==> src/rtl/id_scoreboard_pkg.sv <==
// Shared definitions for the decode-stage scoreboard: RISC-V opcode classes,
// the M-unit func7 value and the drain FSM state encoding.
package id_scoreboard_pkg;

   localparam logic [6:0] OP_RTYPE = 7'b0110011;
   localparam logic [6:0] OP_ITYPE = 7'b0010011;
   localparam logic [6:0] OP_LOAD  = 7'b0000011;
   localparam logic [6:0] OP_STYPE = 7'b0100011;
   localparam logic [6:0] OP_BTYPE = 7'b1100011;
   localparam logic [6:0] OP_JTYPE = 7'b1101111;
   localparam logic [6:0] OP_UTYPE = 7'b0110111;
   localparam logic [6:0] OP_AUIPC = 7'b0010111;

   localparam logic [6:0] FUNC7_M_UNIT = 7'b0000001;

   typedef enum logic [1:0] {
      IDLE  = 2'd0,
      DRAIN = 2'd1,
      ACK   = 2'd2
   } sb_state_t;

endpackage

==> src/rtl/id_scoreboard_sb_hazard_check.sv <==
// Combinational hazard evaluation for the instruction sitting in decode,
// using only the registered pending-write bitmap.
module sb_hazard_check
   import id_scoreboard_pkg::*;
(
   input  logic        id_valid,
   input  logic        id_flush,
   input  logic [6:0]  id_opcode,
   input  logic [6:0]  id_func7,
   input  logic [4:0]  id_rs1,
   input  logic [4:0]  id_rs2,
   input  logic [4:0]  id_rd,
   input  logic        id_wb_reg_file,
   input  logic        id_wb_load,
   input  logic [31:0] busy_map,
   input  logic        at_max,
   input  logic        fsm_idle,
   output logic        long_op,
   output logic        id_stall
);

   logic rs1_used;
   logic rs2_used;
   logic raw;
   logic waw;

   always_comb begin
      long_op  = id_wb_load | ((id_opcode == OP_RTYPE) & (id_func7 == FUNC7_M_UNIT));
      rs1_used = ~((id_opcode == OP_JTYPE) | (id_opcode == OP_UTYPE) | (id_opcode == OP_AUIPC));
      rs2_used = (id_opcode == OP_RTYPE) | (id_opcode == OP_BTYPE) | (id_opcode == OP_STYPE);
      raw      = (rs1_used & (id_rs1 != '0) & busy_map[id_rs1])
               | (rs2_used & (id_rs2 != '0) & busy_map[id_rs2]);
      waw      = id_wb_reg_file & (id_rd != '0) & busy_map[id_rd];
      id_stall = id_valid & ~id_flush & (raw | waw | (long_op & at_max) | ~fsm_idle);
   end

endmodule

==> src/rtl/id_scoreboard.sv <==
// Decode-stage scoreboard tracking in-flight long-latency writebacks, with a
// drain handshake for fences/CSR ops and a sticky error on stray writebacks.
module id_scoreboard
   import id_scoreboard_pkg::*;
#(
   parameter int unsigned MAX_OUTSTANDING = 4
) (
   input  logic                                   clk,
   input  logic                                   rst,
   input  logic                                   id_valid,
   input  logic                                   id_flush,
   input  logic [6:0]                             id_opcode,
   input  logic [6:0]                             id_func7,
   input  logic [4:0]                             id_rs1,
   input  logic [4:0]                             id_rs2,
   input  logic [4:0]                             id_rd,
   input  logic                                   id_wb_reg_file,
   input  logic                                   id_wb_load,
   input  logic                                   ex_ready,
   input  logic                                   wb_long_valid,
   input  logic [4:0]                             wb_long_rd,
   input  logic                                   drain_req,
   output logic                                   id_stall,
   output logic                                   issue,
   output logic [31:0]                            busy_map,
   output logic [$clog2(MAX_OUTSTANDING+1)-1:0]   outstanding_cnt,
   output logic                                   drain_ack,
   output logic                                   sb_error
);

   localparam int unsigned CW = $clog2(MAX_OUTSTANDING + 1);
   localparam logic [CW-1:0] CNT_MAX = CW'(MAX_OUTSTANDING);

   sb_state_t   state;
   sb_state_t   state_nxt;
   logic        long_op;
   logic        at_max;
   logic        set_en;
   logic        clr_en;
   logic [31:0] set_mask;
   logic [31:0] clr_mask;

   assign at_max = (outstanding_cnt == CNT_MAX);

   sb_hazard_check u_hazard (
      .id_valid       (id_valid),
      .id_flush       (id_flush),
      .id_opcode      (id_opcode),
      .id_func7       (id_func7),
      .id_rs1         (id_rs1),
      .id_rs2         (id_rs2),
      .id_rd          (id_rd),
      .id_wb_reg_file (id_wb_reg_file),
      .id_wb_load     (id_wb_load),
      .busy_map       (busy_map),
      .at_max         (at_max),
      .fsm_idle       (state == IDLE),
      .long_op        (long_op),
      .id_stall       (id_stall)
   );

   assign issue = id_valid & ~id_flush & ~id_stall & ex_ready;

   always_comb begin
      set_en   = issue & long_op & id_wb_reg_file & (id_rd != '0);
      clr_en   = wb_long_valid & (wb_long_rd != '0) & busy_map[wb_long_rd];
      set_mask = '0;
      clr_mask = '0;
      if (set_en) set_mask[id_rd] = 1'b1;
      if (clr_en) clr_mask[wb_long_rd] = 1'b1;
   end

   // Set and clear never target the same register: WAW stalls any issue to a busy rd.
   always_ff @(posedge clk or negedge rst) begin
      if (!rst) begin
         busy_map <= '0;
      end else begin
         busy_map <= ((busy_map | set_mask) & ~clr_mask) & ~32'd1;
      end
   end

   always_ff @(posedge clk or negedge rst) begin
      if (!rst) begin
         outstanding_cnt <= '0;
      end else begin
         case ({set_en, clr_en})
            2'b10:   if (outstanding_cnt != CNT_MAX) outstanding_cnt <= outstanding_cnt + CW'(1);
            2'b01:   if (outstanding_cnt != '0)      outstanding_cnt <= outstanding_cnt - CW'(1);
            default: outstanding_cnt <= outstanding_cnt;
         endcase
      end
   end

   always_ff @(posedge clk or negedge rst) begin
      if (!rst) begin
         sb_error <= 1'b0;
      end else if (wb_long_valid & ~clr_en) begin
         sb_error <= 1'b1;
      end
   end

   always_ff @(posedge clk or negedge rst) begin
      if (!rst) begin
         state <= IDLE;
      end else begin
         state <= state_nxt;
      end
   end

   always_comb begin
      state_nxt = state;
      case (state)
         IDLE:    if (drain_req) state_nxt = DRAIN;
         DRAIN:   if (outstanding_cnt == '0) state_nxt = ACK;
         ACK:     state_nxt = IDLE;
         default: state_nxt = IDLE;
      endcase
   end

   always_comb begin
      drain_ack = (state == ACK);
   end

endmodule

==> config.mk <==
export PLATFORM = ihp-sg13g2
export DESIGN_NAME = id_scoreboard
export DESIGN_NICKNAME = d
export VERILOG_FILES = /design/src/rtl/id_scoreboard_pkg.sv /design/src/rtl/id_scoreboard_sb_hazard_check.sv /design/src/rtl/id_scoreboard.sv
export SDC_FILE = /design/constraint.sdc
export NUM_CORES = 1
export LEC_CHECK = 0
export BUFFER_PORTS_ARGS = -buffer_cell sg13g2_buf_2
export CAP_MARGIN = 20
export CORE_MARGIN = 20
export CORE_UTILIZATION = 40
export DETAILED_ROUTE_END_ITERATION = 8
export PLACE_DENSITY_LB_ADDON = 0.05
export SLEW_MARGIN = 20
export SYNTH_ARGS = -nofsm -noshare
export SYNTH_HDL_FRONTEND = slang
export SYNTH_SLANG_ARGS = --single-unit
==> constraint.sdc <==
create_clock -name clk -period 1.7 [get_ports clk]
set_input_delay 0.17 -clock clk [delete_from_list [all_inputs] [get_ports clk]]
set_output_delay 0.17 -clock clk [all_outputs]
set_load 0.005 [all_outputs]
==> flow_summary.ini, run 1 <==
[status]
status = finished with violations
violations = negative setup slack

[place]
placed_cells = 469
hpwl_um = 13000
gp_congestion = 0.547
io_buffers = 80

[clock_network]
tritoncts = built
path_clk_slew_ps = 50
insertion_delay_ps = 230
numCtsBuffers = 9
htree_levels = 3
clock-sinks = 37
cts_buffer_depth = 2
cts_root_buf = buf_4

[finish]
n_fill_cell = 845
fin_cells = 499
fin_util_pct = 50.7
antenna_cells = 0
drive_above_1_share_pct = 31.7
area.growth.synth_to_final_pct = 22.3
nNetsFinal = 541

[drt]
drtIter0Drc = 166
via_count = 3234
drc = 0
drt_wl_total_um = 16500
antenna_left = 0
dr.pass1.iters = 4
avgRoutedWirePerCell_um = 33.1
vias_per_cell = 6.48

[sta]
tns_ps = -1980
period_minus_slack_ps = 1870
finalMaxSlewViolations = 0
max_freq_mhz = 536
fin_crit_sh_pct = 110
tightest_slew_ps = 466
maxSlewHeadroom_pct = 81.4
setup_violations = 34
rsz0062_at_grt = true
finalHoldViolCount = 0
drv_fanout = 0
finalWorstSetupSlack_ps = -165
skew_ps = 8.35

[global_route]
grt_max_degree = 9
grt.overflow.total = 0
grt_pass1_vias = 3420
grt_usage_pct = 8.58
grt_pass1_wl_um = 24600
antenna_found_initial = 0

[min_path]
whs_path_depth = 3
min_from = drain_req
hold_end = state[0]
hp-class = primary input to flip-flop

[pwr]
power_leakage_nw = 476
p_total_mw = 2.76
vdd_drop_max_uv = 3340
powerDensity_nw_per_um2 = 385

[die]
rows = 31
taps = 0
pin_count = 82
die_x_um = 161
initial_core_util_pct = 41.4
core_sq_um = 14100
die_y_um = 161
design.die.area_sq_um = 25900

[synthesis]
syn_inst = 351
synth-main-ff-cell = dfrbpq_1
syn-cell-area_sq_um = 5850
synth_nets = 394
synth_seq_cells = 37
synth_cell_types = 40
synth.avg_cell_area_sq_um = 16.7
seq_area_frac_synth_pct = 31.0
yosys_warnings = 1

[setup_path]
r2r-end = outstanding_cnt[2]
path_buf_inv = 3
timing.rr.start = busy_map[14]
worst_ep_arrival_time_ps = 1700
max_stage_delay_ps = 220
path_delay_family = simple AND/OR/NAND/NOR gates
crit_slowest_cell = or4_1
worstSetupStartpointType = flip-flop
reg2regPathDepth = 11
worst-setup-path-type = flip-flop to primary output
cp.required_ps = 1530
endpoint_kind = primary output
worstPathCellList = buf_1 -> mux4_1 -> and2_1 -> a221oi_1 -> a21oi_2 -> buf_1 -> or2_2 -> or4_1 -> and2_1 -> buf_2
critPathMaxFanout = 2
ff2ff_setup_slack_ps = -100

[flow_run]
max_cap_violations = 0
==> logic make-up (layout without fill, tap and decap cells) <==
group,after synthesis,in the layout,share of synthesized area [%]
buffers and inverters,70,218,13.0
and+or+nand+nor,146,146,24.4
AOI/OAI and AO/OA,57,57,11.2
other,1,1,0.124
muxes,39,39,20.0
xor gates and xnor gates,1,1,0.248
DFF,37,37,31.0
==> where the power goes <==
part,switching [mW],internal [mW],total (mW)
Combinational,0.365,0.448,0.812
Sequential,0.146,1.38,1.53
Clock,0.218,0.200,0.418
==> flip-flops by register name (all words and copies together), names as in the netlist <==
name	cells
state	2
sb_error	1
busy_map	31
outstanding_cnt	3
==> worst reg2reg max path: cells and delay by family, from the launching register on <==
family | cells | stage delay [ps]
compound gates | 3 | 440
flops | 1 | 190
simple gates | 3 | 430
mux | 1 | 190
buf+inv | 4 | 440
==> cells in the final DEF (no fill, tap or decap), types with 2 or more instances in the layout <==
cell	count
nor3_1	9
o21ai_1	5
buf_8	15
dfrbpq_2	15
buf_4	13
and4_1	2
buf_2	100
a21o_1	4
nor2b_1	13
and2_1	6
nor2_1	24
or2_2	2
buf_1	50
nand2_1	14
nand4_1	17
nand2b_1	11
a221oi_1	13
nor2_2	2
nor4_2	3
nand3b_1	6
and3_1	4
or4_1	3
mux2_1	15
a22oi_1	28
or3_1	2
mux4_1	23
inv_1	40
nand3_1	21
a21oi_1	6
dfrbpq_1	22
==> cells in the mapped netlist, types with 2 or more instances <==
cell type | n | area share [%]
dfrbpq_1 | 37 | 31
inv_1 | 37 | 3.4
a22oi_1 | 28 | 5.2
nor2_1 | 25 | 3.1
mux4_1 | 23 | 15
nand3_1 | 21 | 3.3
nand4_1 | 17 | 3.2
mux2_1 | 15 | 4.7
nand2_1 | 14 | 1.7
a221oi_1 | 13 | 3.2
nor2b_1 | 13 | 2.0
nand2b_1 | 11 | 1.7
nor3_1 | 10 | 1.6
buf_1 | 9 | 1.1
buf_8 | 9 | 3.6
buf_4 | 7 | 1.7
a21oi_1 | 6 | 0.93
and2_1 | 6 | 0.93
nand3b_1 | 6 | 1.3
buf_2 | 5 | 0.78
o21ai_1 | 5 | 0.78
a21o_1 | 4 | 0.87
and3_1 | 4 | 0.87
buf_16 | 3 | 2.3
nor4_2 | 3 | 1.1
or4_1 | 3 | 0.74
and4_1 | 2 | 0.50
or2_2 | 2 | 0.37
or3_1 | 2 | 0.43
==> final cells by class <==
class                      instances  area, sq um  area share, %
tie                                1         7.26          0.101
clock inverter                     3         16.3          0.228
clock buffer                       9          131           1.83
timing repair buffer             169         1680           23.5
multi-input combinational        243         3280           45.8
inverter                          37          201           2.81
sequential                        37         1840           25.7
==> metrics by stage <==
step	setup slack (ps)	hold slack, ps	area, sq um
final	-165	141	7160
after floorplan	173	251	5850
after CTS	-159	129	7150
after detailed placement	-230	269	6800
after global placement	-229	268	6800
after global routing	-275	131	7160
==> metal layers <==
metal   vias up  GRT usage (%)  wire length [um]
Metal5        -              0                35
Metal4        6              0               437
Metal3       64           15.7              8430
Metal2     1518           18.9              7620
Metal1     1646              -                 -
==> what timing repair did <==
item                                    CTS  global route
hold buffers                              0             0
resized for setup                        19             1
endpoints found under the setup margin   32            36
setup buffers                            17             2
gates cloned                              0             0
hold endpoints to repair                  0             0
pin swaps                                16            20
==> worst max path at each step <==
stage                 startpoint  slack [ps]  depth (start not counted)      endpoint
floorplan              id_rs1[0]         170                         11  busy_map[10]
global placement        id_rd[0]        -230                         11  busy_map[22]
detailed placement      id_rd[0]        -230                         12   busy_map[7]
CTS                 busy_map[18]        -160                         10      id_stall
global route        busy_map[16]        -280                         10      id_stall
finish              busy_map[14]        -170                         10      id_stall
Power figures use the tool's default switching activity.
==> inputs of run 2 (changes only) <==
--- a/config.mk
+++ b/config.mk
@@ -7,10 +7,12 @@
 export LEC_CHECK = 0
 export BUFFER_PORTS_ARGS = -buffer_cell sg13g2_buf_2
 export CAP_MARGIN = 20
+export CELL_PAD_IN_SITES_DETAIL_PLACEMENT = 0
+export CELL_PAD_IN_SITES_GLOBAL_PLACEMENT = 1
 export CORE_MARGIN = 20
 export CORE_UTILIZATION = 40
 export DETAILED_ROUTE_END_ITERATION = 8
-export PLACE_DENSITY_LB_ADDON = 0.05
+export PLACE_DENSITY_LB_ADDON = 0.2
 export SLEW_MARGIN = 20
 export SYNTH_ARGS = -nofsm -noshare
 export SYNTH_HDL_FRONTEND = slang
==> constraint.sdc (replaced) <==
create_clock -name clk -period 2.2 [get_ports clk]
set_input_delay 0.22 -clock clk [delete_from_list [all_inputs] [get_ports clk]]
set_output_delay 0.22 -clock clk [all_outputs]
set_load 0.005 [all_outputs]
==> run 2 against run 1 <==
Compared with the run above: the run now ends clean; clock power down 22%; combinational power down 33%; via count down 3.1%; global-route usage down 0.34 points; count of clock-buffer cells in the layout unchanged; non-clock buffer count down 51; first-iteration DRC count up 17%; critical path depth up 1; flip-flop and latch count unchanged; register-to-register slack better by 380 ps; routed wire length down 4.4%; sequential power down 23%; critical path type is now primary input to flip-flop; largest power group unchanged; highest routed layer unchanged.
==> flow_summary.ini, run 2 (synthesis gave the netlist of run 1 again) <==
[global_route]
grt_max_degree = 9
antenna_found_initial = 0
grt_pass1_vias = 3235
grt.overflow.total = 0
grt_pass1_wl_um = 23700
grt_usage_pct = 8.24

[finish]
area.growth.synth_to_final_pct = 10.4
final_common_cell = buf_2
final_cell_mix = 83 x buf_2, 40 x inv_1, 37 x dfrbpq_1
top_register = busy_map
antenna_cells = 0
reg_top3 = busy_map (31), outstanding_cnt (3), state (2)
largest_register_ffs = 31
design_area_sq_um = 6460
drive_above_1_share_pct = 23.7
nNetsFinal = 490

[setup_path]
max_stage_delay_ps = 280
worst-setup-path-type = primary input to flip-flop
crit_slowest_cell = mux4_1
reg2regPathDepth = 10
endpoint_kind = flip-flop
cp.required_ps = 2300
worstPathCellList = buf_2 -> buf_1 -> mux4_1 -> and2_1 -> a221oi_1 -> a21oi_2 -> nor4_2 -> buf_1 -> buf_1 -> nand4_1 -> a22oi_1
worst_ep_arrival_time_ps = 2080
critPathMaxFanout = 7
r2r-end = busy_map[27]
path_delay_family = buffers and inverters
path_buf_inv = 4
ff2ff_setup_slack_ps = 280
worstSetupStartpointType = primary input
timing.rr.start = busy_map[18]
crit_top_cell = buf_1

[sta]
tightest_slew_ps = 511
fin_crit_sh_pct = 89.9
finalMaxSlewViolations = 0
skew_ps = 7.66
maxSlewHeadroom_pct = 79.6
setup_violations = 0
period_minus_slack_ps = 1980
finalWorstSetupSlack_ps = 223
finalHoldViolCount = 0
max_freq_mhz = 506
tns_ps = 0
drv_fanout = 0
holdWs_ps = 188
rsz0062_at_grt = false

[die]
die_y_um = 161
rows = 31
initial_core_util_pct = 41.4
die_x_um = 161
core_sq_um = 14100
design.die.area_sq_um = 25900
pin_count = 82
taps = 0

[drt]
vias_per_cell = 6.99
avgRoutedWirePerCell_um = 35.3
wl_metal4_um = 359
drt_wl_total_um = 15800
via_count = 3133
dr.pass1.iters = 4
drtIter0Drc = 195
routedLengthmetal2_um = 7710
drc = 0
antenna_left = 0
wl_metal3_um = 7720

[clock_network]
cts_root_buf = buf_4
hold_buffers = 0
clock-sinks = 37
htree_levels = 3
numCtsBuffers = 9
tritoncts = built
path_clk_slew_ps = 50
ctsResizeCount = 0
postCtsSetupRepairBufs = 0
insertion_delay_ps = 230
cts_buffer_depth = 2

[min_path]
min_from = drain_req
hold_end = state[0]
whs_path_depth = 3
hp-class = primary input to flip-flop

[pwr]
powerDensity_nw_per_um2 = 317
p_total_mw = 2.05
vdd_drop_max_uv = 9300
power_leakage_nw = 507

[status]
status = completed

[place]
dp_slack_ps = 11.0
io_buffers = 80
hpwl_um = 12500
gp_congestion = 0.535
postPlaceCellArea_sq_um = 6310

[flow_run]
max_cap_violations = 0
==> run 2: changes by cell type in the layout (fill, tap and decap cells not counted), sizes merged <==
cell	delta
buf	-51
==> run 2: cell type report <==
class	count	area (sq um)
clock buffer	9	131
clock inverter	3	16.3
fill	869	7660
inverter	37	201
multi-input combinational	243	3270
sequential	37	1810
tie	1	7.26
timing repair buffer	118	1020
==> run 2: tightest hold or removal path, delay by kind of cell <==
kind,cells,cell delay (ps)
compound gates,1,80
buf+inv,1,60
simple gates,1,30
==> run 2: worst max path at each step <==
stage,startpoint,to,cells after the start
after floorplan,id_rs1[0],busy_map[10],11
after global placement,id_rd[0],busy_map[19],11
after detailed placement,id_rd[0],busy_map[27],11
after CTS,id_rd[0],busy_map[27],11
after global routing,busy_map[18],busy_map[19],10
final,id_rd[0],busy_map[27],11
==> run 2: routing by layer <==
| layer | vias to the layer above | part of all wire [%] | GRT usage (%) |
|---|---|---|---|
| Metal2 | 1516 | 49 | 19.2 |
| Metal3 | 76 | 49 | 14.3 |
| Metal5 | - | 0.12 | 0 |
| Metal1 | 1538 | - | - |
| Metal4 | 3 | 2.3 | 0 |
==> run 2: power by group <==
group	internal [mW]	total (mW)	switching, mW
sequential	1.05	1.18	0.127
combinational	0.300	0.540	0.240
clock	0.154	0.326	0.171
==> run 2: stage by stage <==
| stage | cells | util, % |
|---|---|---|
| CTS | 448 | 45.8 |
| global route | 448 | 45.8 |
| global placement | 436 | 44.7 |
| floorplan | 351 | - |
| detailed placement | 436 | 44.7 |
| finish | 448 | 45.8 |
==> inputs of run 3 (changes only) <==
--- a/config.mk
+++ b/config.mk
@@ -16,4 +16,5 @@
 export SLEW_MARGIN = 20
 export SYNTH_ARGS = -nofsm -noshare
 export SYNTH_HDL_FRONTEND = slang
+export SYNTH_HIERARCHICAL = 1
 export SYNTH_SLANG_ARGS = --single-unit
==> run 3 against run 2 <==
Compared with the run above: count of clock-buffer cells in the layout is the same; maximum frequency fell by 5.5%; sequential share of layout area down 1.3 points; largest cell class unchanged; critical path type is now flip-flop to flip-flop; utilization increased by 2.7 points; non-clock buffer count up 24; via count increased by 6.9%; setup slack worse by 120 ps; highest routed layer is now Metal4; register-to-register slack lost 170 ps; die area is 1.3% lower.
==> flow_summary.ini, run 3 <==
[setup_path]
timing.rr.start = busy_map[15]
critPathMaxFanout = 7
endpoint_kind = flip-flop
worst_ep_arrival_time_ps = 2190
reg2regPathDepth = 14
r2r-end = outstanding_cnt[1]
worstSetupStartpointType = flip-flop
worst-setup-path-type = flip-flop to flip-flop
ff2ff_setup_slack_ps = 110
cp.required_ps = 2300

[synthesis]
synth_common_cells = 80 x a21oi_1, 37 x dfrbpq_1, 31 x nor2_1, 22 x nor3_1, 20 x inv_1
yosys_warnings = 4
synthTopCellsByArea = dfrbpq_1 32%, a21oi_1 13%, mux4_1 8.6%, mux2_2 5.9%, mux2_1 5.7%
synth-main-ff-cell = dfrbpq_1
yosysMostFrequentCell = a21oi_1
synth_cell_types = 36
syn-cell-area_sq_um = 5750
yosysTopAreaCell = dfrbpq_1
synth.top_cell.area_share_pct = 31.5
seq_area_frac_synth_pct = 31.5
syn_inst = 367
synth.avg_cell_area_sq_um = 15.7
synth_seq_cells = 37

[pwr]
power_leakage_nw = 476
vdd_drop_max_uv = 4380
p_total_mw = 1.71
powerDensity_nw_per_um2 = 252

[finish]
fin_cells = 506
final_cell_mix = 88 x buf_2, 80 x a21oi_1, 50 x buf_1
fin_util_pct = 48.5
n_fill_cell = 876
area.growth.synth_to_final_pct = 18.0
largest_register_ffs = 31
drive_above_1_share_pct = 26.9
final_common_cell = buf_2
nNetsFinal = 548
antenna_cells = 0
reg_top3 = busy_map (31), outstanding_cnt (3), state (2)
top_register = busy_map

[clock_network]
path_clk_slew_ps = 50
tritoncts = built
htree_levels = 3
cts_buffer_depth = 2
cts_root_buf = buf_4
insertion_delay_ps = 230
numCtsBuffers = 9
clock-sinks = 37

[min_path]
min_from = wb_long_valid
hp-class = primary input to flip-flop
whs_path_depth = 3
hold_end = sb_error

[global_route]
gr-usage-metal2_pct = 20.5
use_metal4_pct = 0.195
grt_usage_pct = 8.50
grt_max_degree = 9
grt.overflow.total = 0
grt_pass1_wl_um = 24400
grt_pass1_vias = 3360
top_usage_layer = Metal2
antenna_found_initial = 0
use_metal3_pct = 14.0

[die]
die_x_um = 160
die_y_um = 160
initial_core_util_pct = 41.1
pin_count = 82
taps = 0
design.die.area_sq_um = 25600
rows = 31
core_sq_um = 14000

[place]
gp_congestion = 0.555
dp_slack_ps = -92.3
placed_cells = 493
hpwl_um = 13600
io_buffers = 80

[sta]
setup_violations = 0
tightest_slew_ps = 368
max_freq_mhz = 478
period_minus_slack_ps = 2090
skew_ps = 6.80
fin_crit_sh_pct = 95.1
rsz0062_at_grt = false
finalWorstSetupSlack_ps = 107
finalMaxSlewViolations = 0
maxSlewHeadroom_pct = 85.3
drv_fanout = 0
finalHoldViolCount = 0

[status]
status = completed

[drt]
drt_wl_total_um = 16500
vias_per_cell = 6.62
drc = 0
antenna_left = 0
wl_metal3_um = 7710
dr.pass1.iters = 4
routedLengthmetal2_um = 7830
drtIter0Drc = 263
avgRoutedWirePerCell_um = 32.6
via_count = 3350
wl_metal4_um = 971

[flow_run]
max_cap_violations = 0
-- run 3: layout make-up --
type	count	area (sq um)	share of cell area, %
Clock buffer	9	131	1.92
Clock inverter	3	16.3	0.240
Inverter	20	109	1.60
Multi-Input combinational cell	293	3470	51.1
Sequential cell	37	1820	26.7
Tie cell	2	14.5	0.214
Timing Repair Buffer	142	1240	18.2
-- run 3: what timing repair did --
action | in CTS | in global routing
hold endpoints to repair | 0 | 0
endpoints found under the setup margin | 0 | 30
resized for setup | 0 | 5
hold buffers | 0 | 0
setup buffers | 0 | 1
-- run 3: critical path, stage by stage (launching register included) --
cell	delay, ps
dfrbpq_1	250
mux4_1	220
and2_1	80
a21oi_1	110
a21o_1	140
a221oi_1	80
a221oi_1	160
a21oi_1	120
nor4_2	130
nand3_1	120
buf_1	100
a21oi_2	130
nor2b_1	170
a22oi_1	100
o21ai_1	90
-- run 3: how the worst max path moves through the flow --
stage	slack (ps)	depth (start not counted)	start	endpoint
floorplan	230	14	id_rs1[1]	outstanding_cnt[1]
global placement	-60	15	id_rd[2]	busy_map[25]
detailed placement	-90	17	id_rs2[0]	busy_map[27]
CTS	20	14	busy_map[26]	busy_map[27]
global route	5	14	busy_map[28]	outstanding_cnt[1]
finish	110	14	busy_map[15]	outstanding_cnt[1]
-- run 3: report_power, final --
group	internal, mW	switching, mW	total [mW]
registers	0.985	0.0441	1.03
clock network	0.154	0.164	0.318
logic	0.185	0.176	0.361
-- run 3: logic make-up (layout without fill, tap and decap cells) --
group	count (synthesis)	in the layout	synth area share, %
AO/OA/AOI/OAI	104	104	17.2
XOR/XNOR	2	2	0.505
buffers and inverters	36	174	8.45
flip-flops	37	37	31.5
multiplexers	48	48	20.2
other	1	2	0.126
AND/OR/NAND/NOR	139	139	22.0
-- run 3: through the flow --
| step | TNS, ps | hold WS, ps | area, sq um |
|---|---|---|---|
| 6_report | 0 | 172 | 6790 |
| 3_5_place_dp | -351 | 269 | 6610 |
| 5_1_grt | 0 | 167 | 6790 |
| 2_1_floorplan | 0 | 253 | 5760 |
| 3_3_place_gp | -194 | 269 | 6610 |
| 4_1_cts | 0 | 166 | 6760 |
-- run 3: per-layer routing --
layer,vias to the layer above,share of wire [%]
Metal5,-,0
Metal4,0,5.9
Metal3,114,47
Metal2,1576,47
Metal1,1660,-
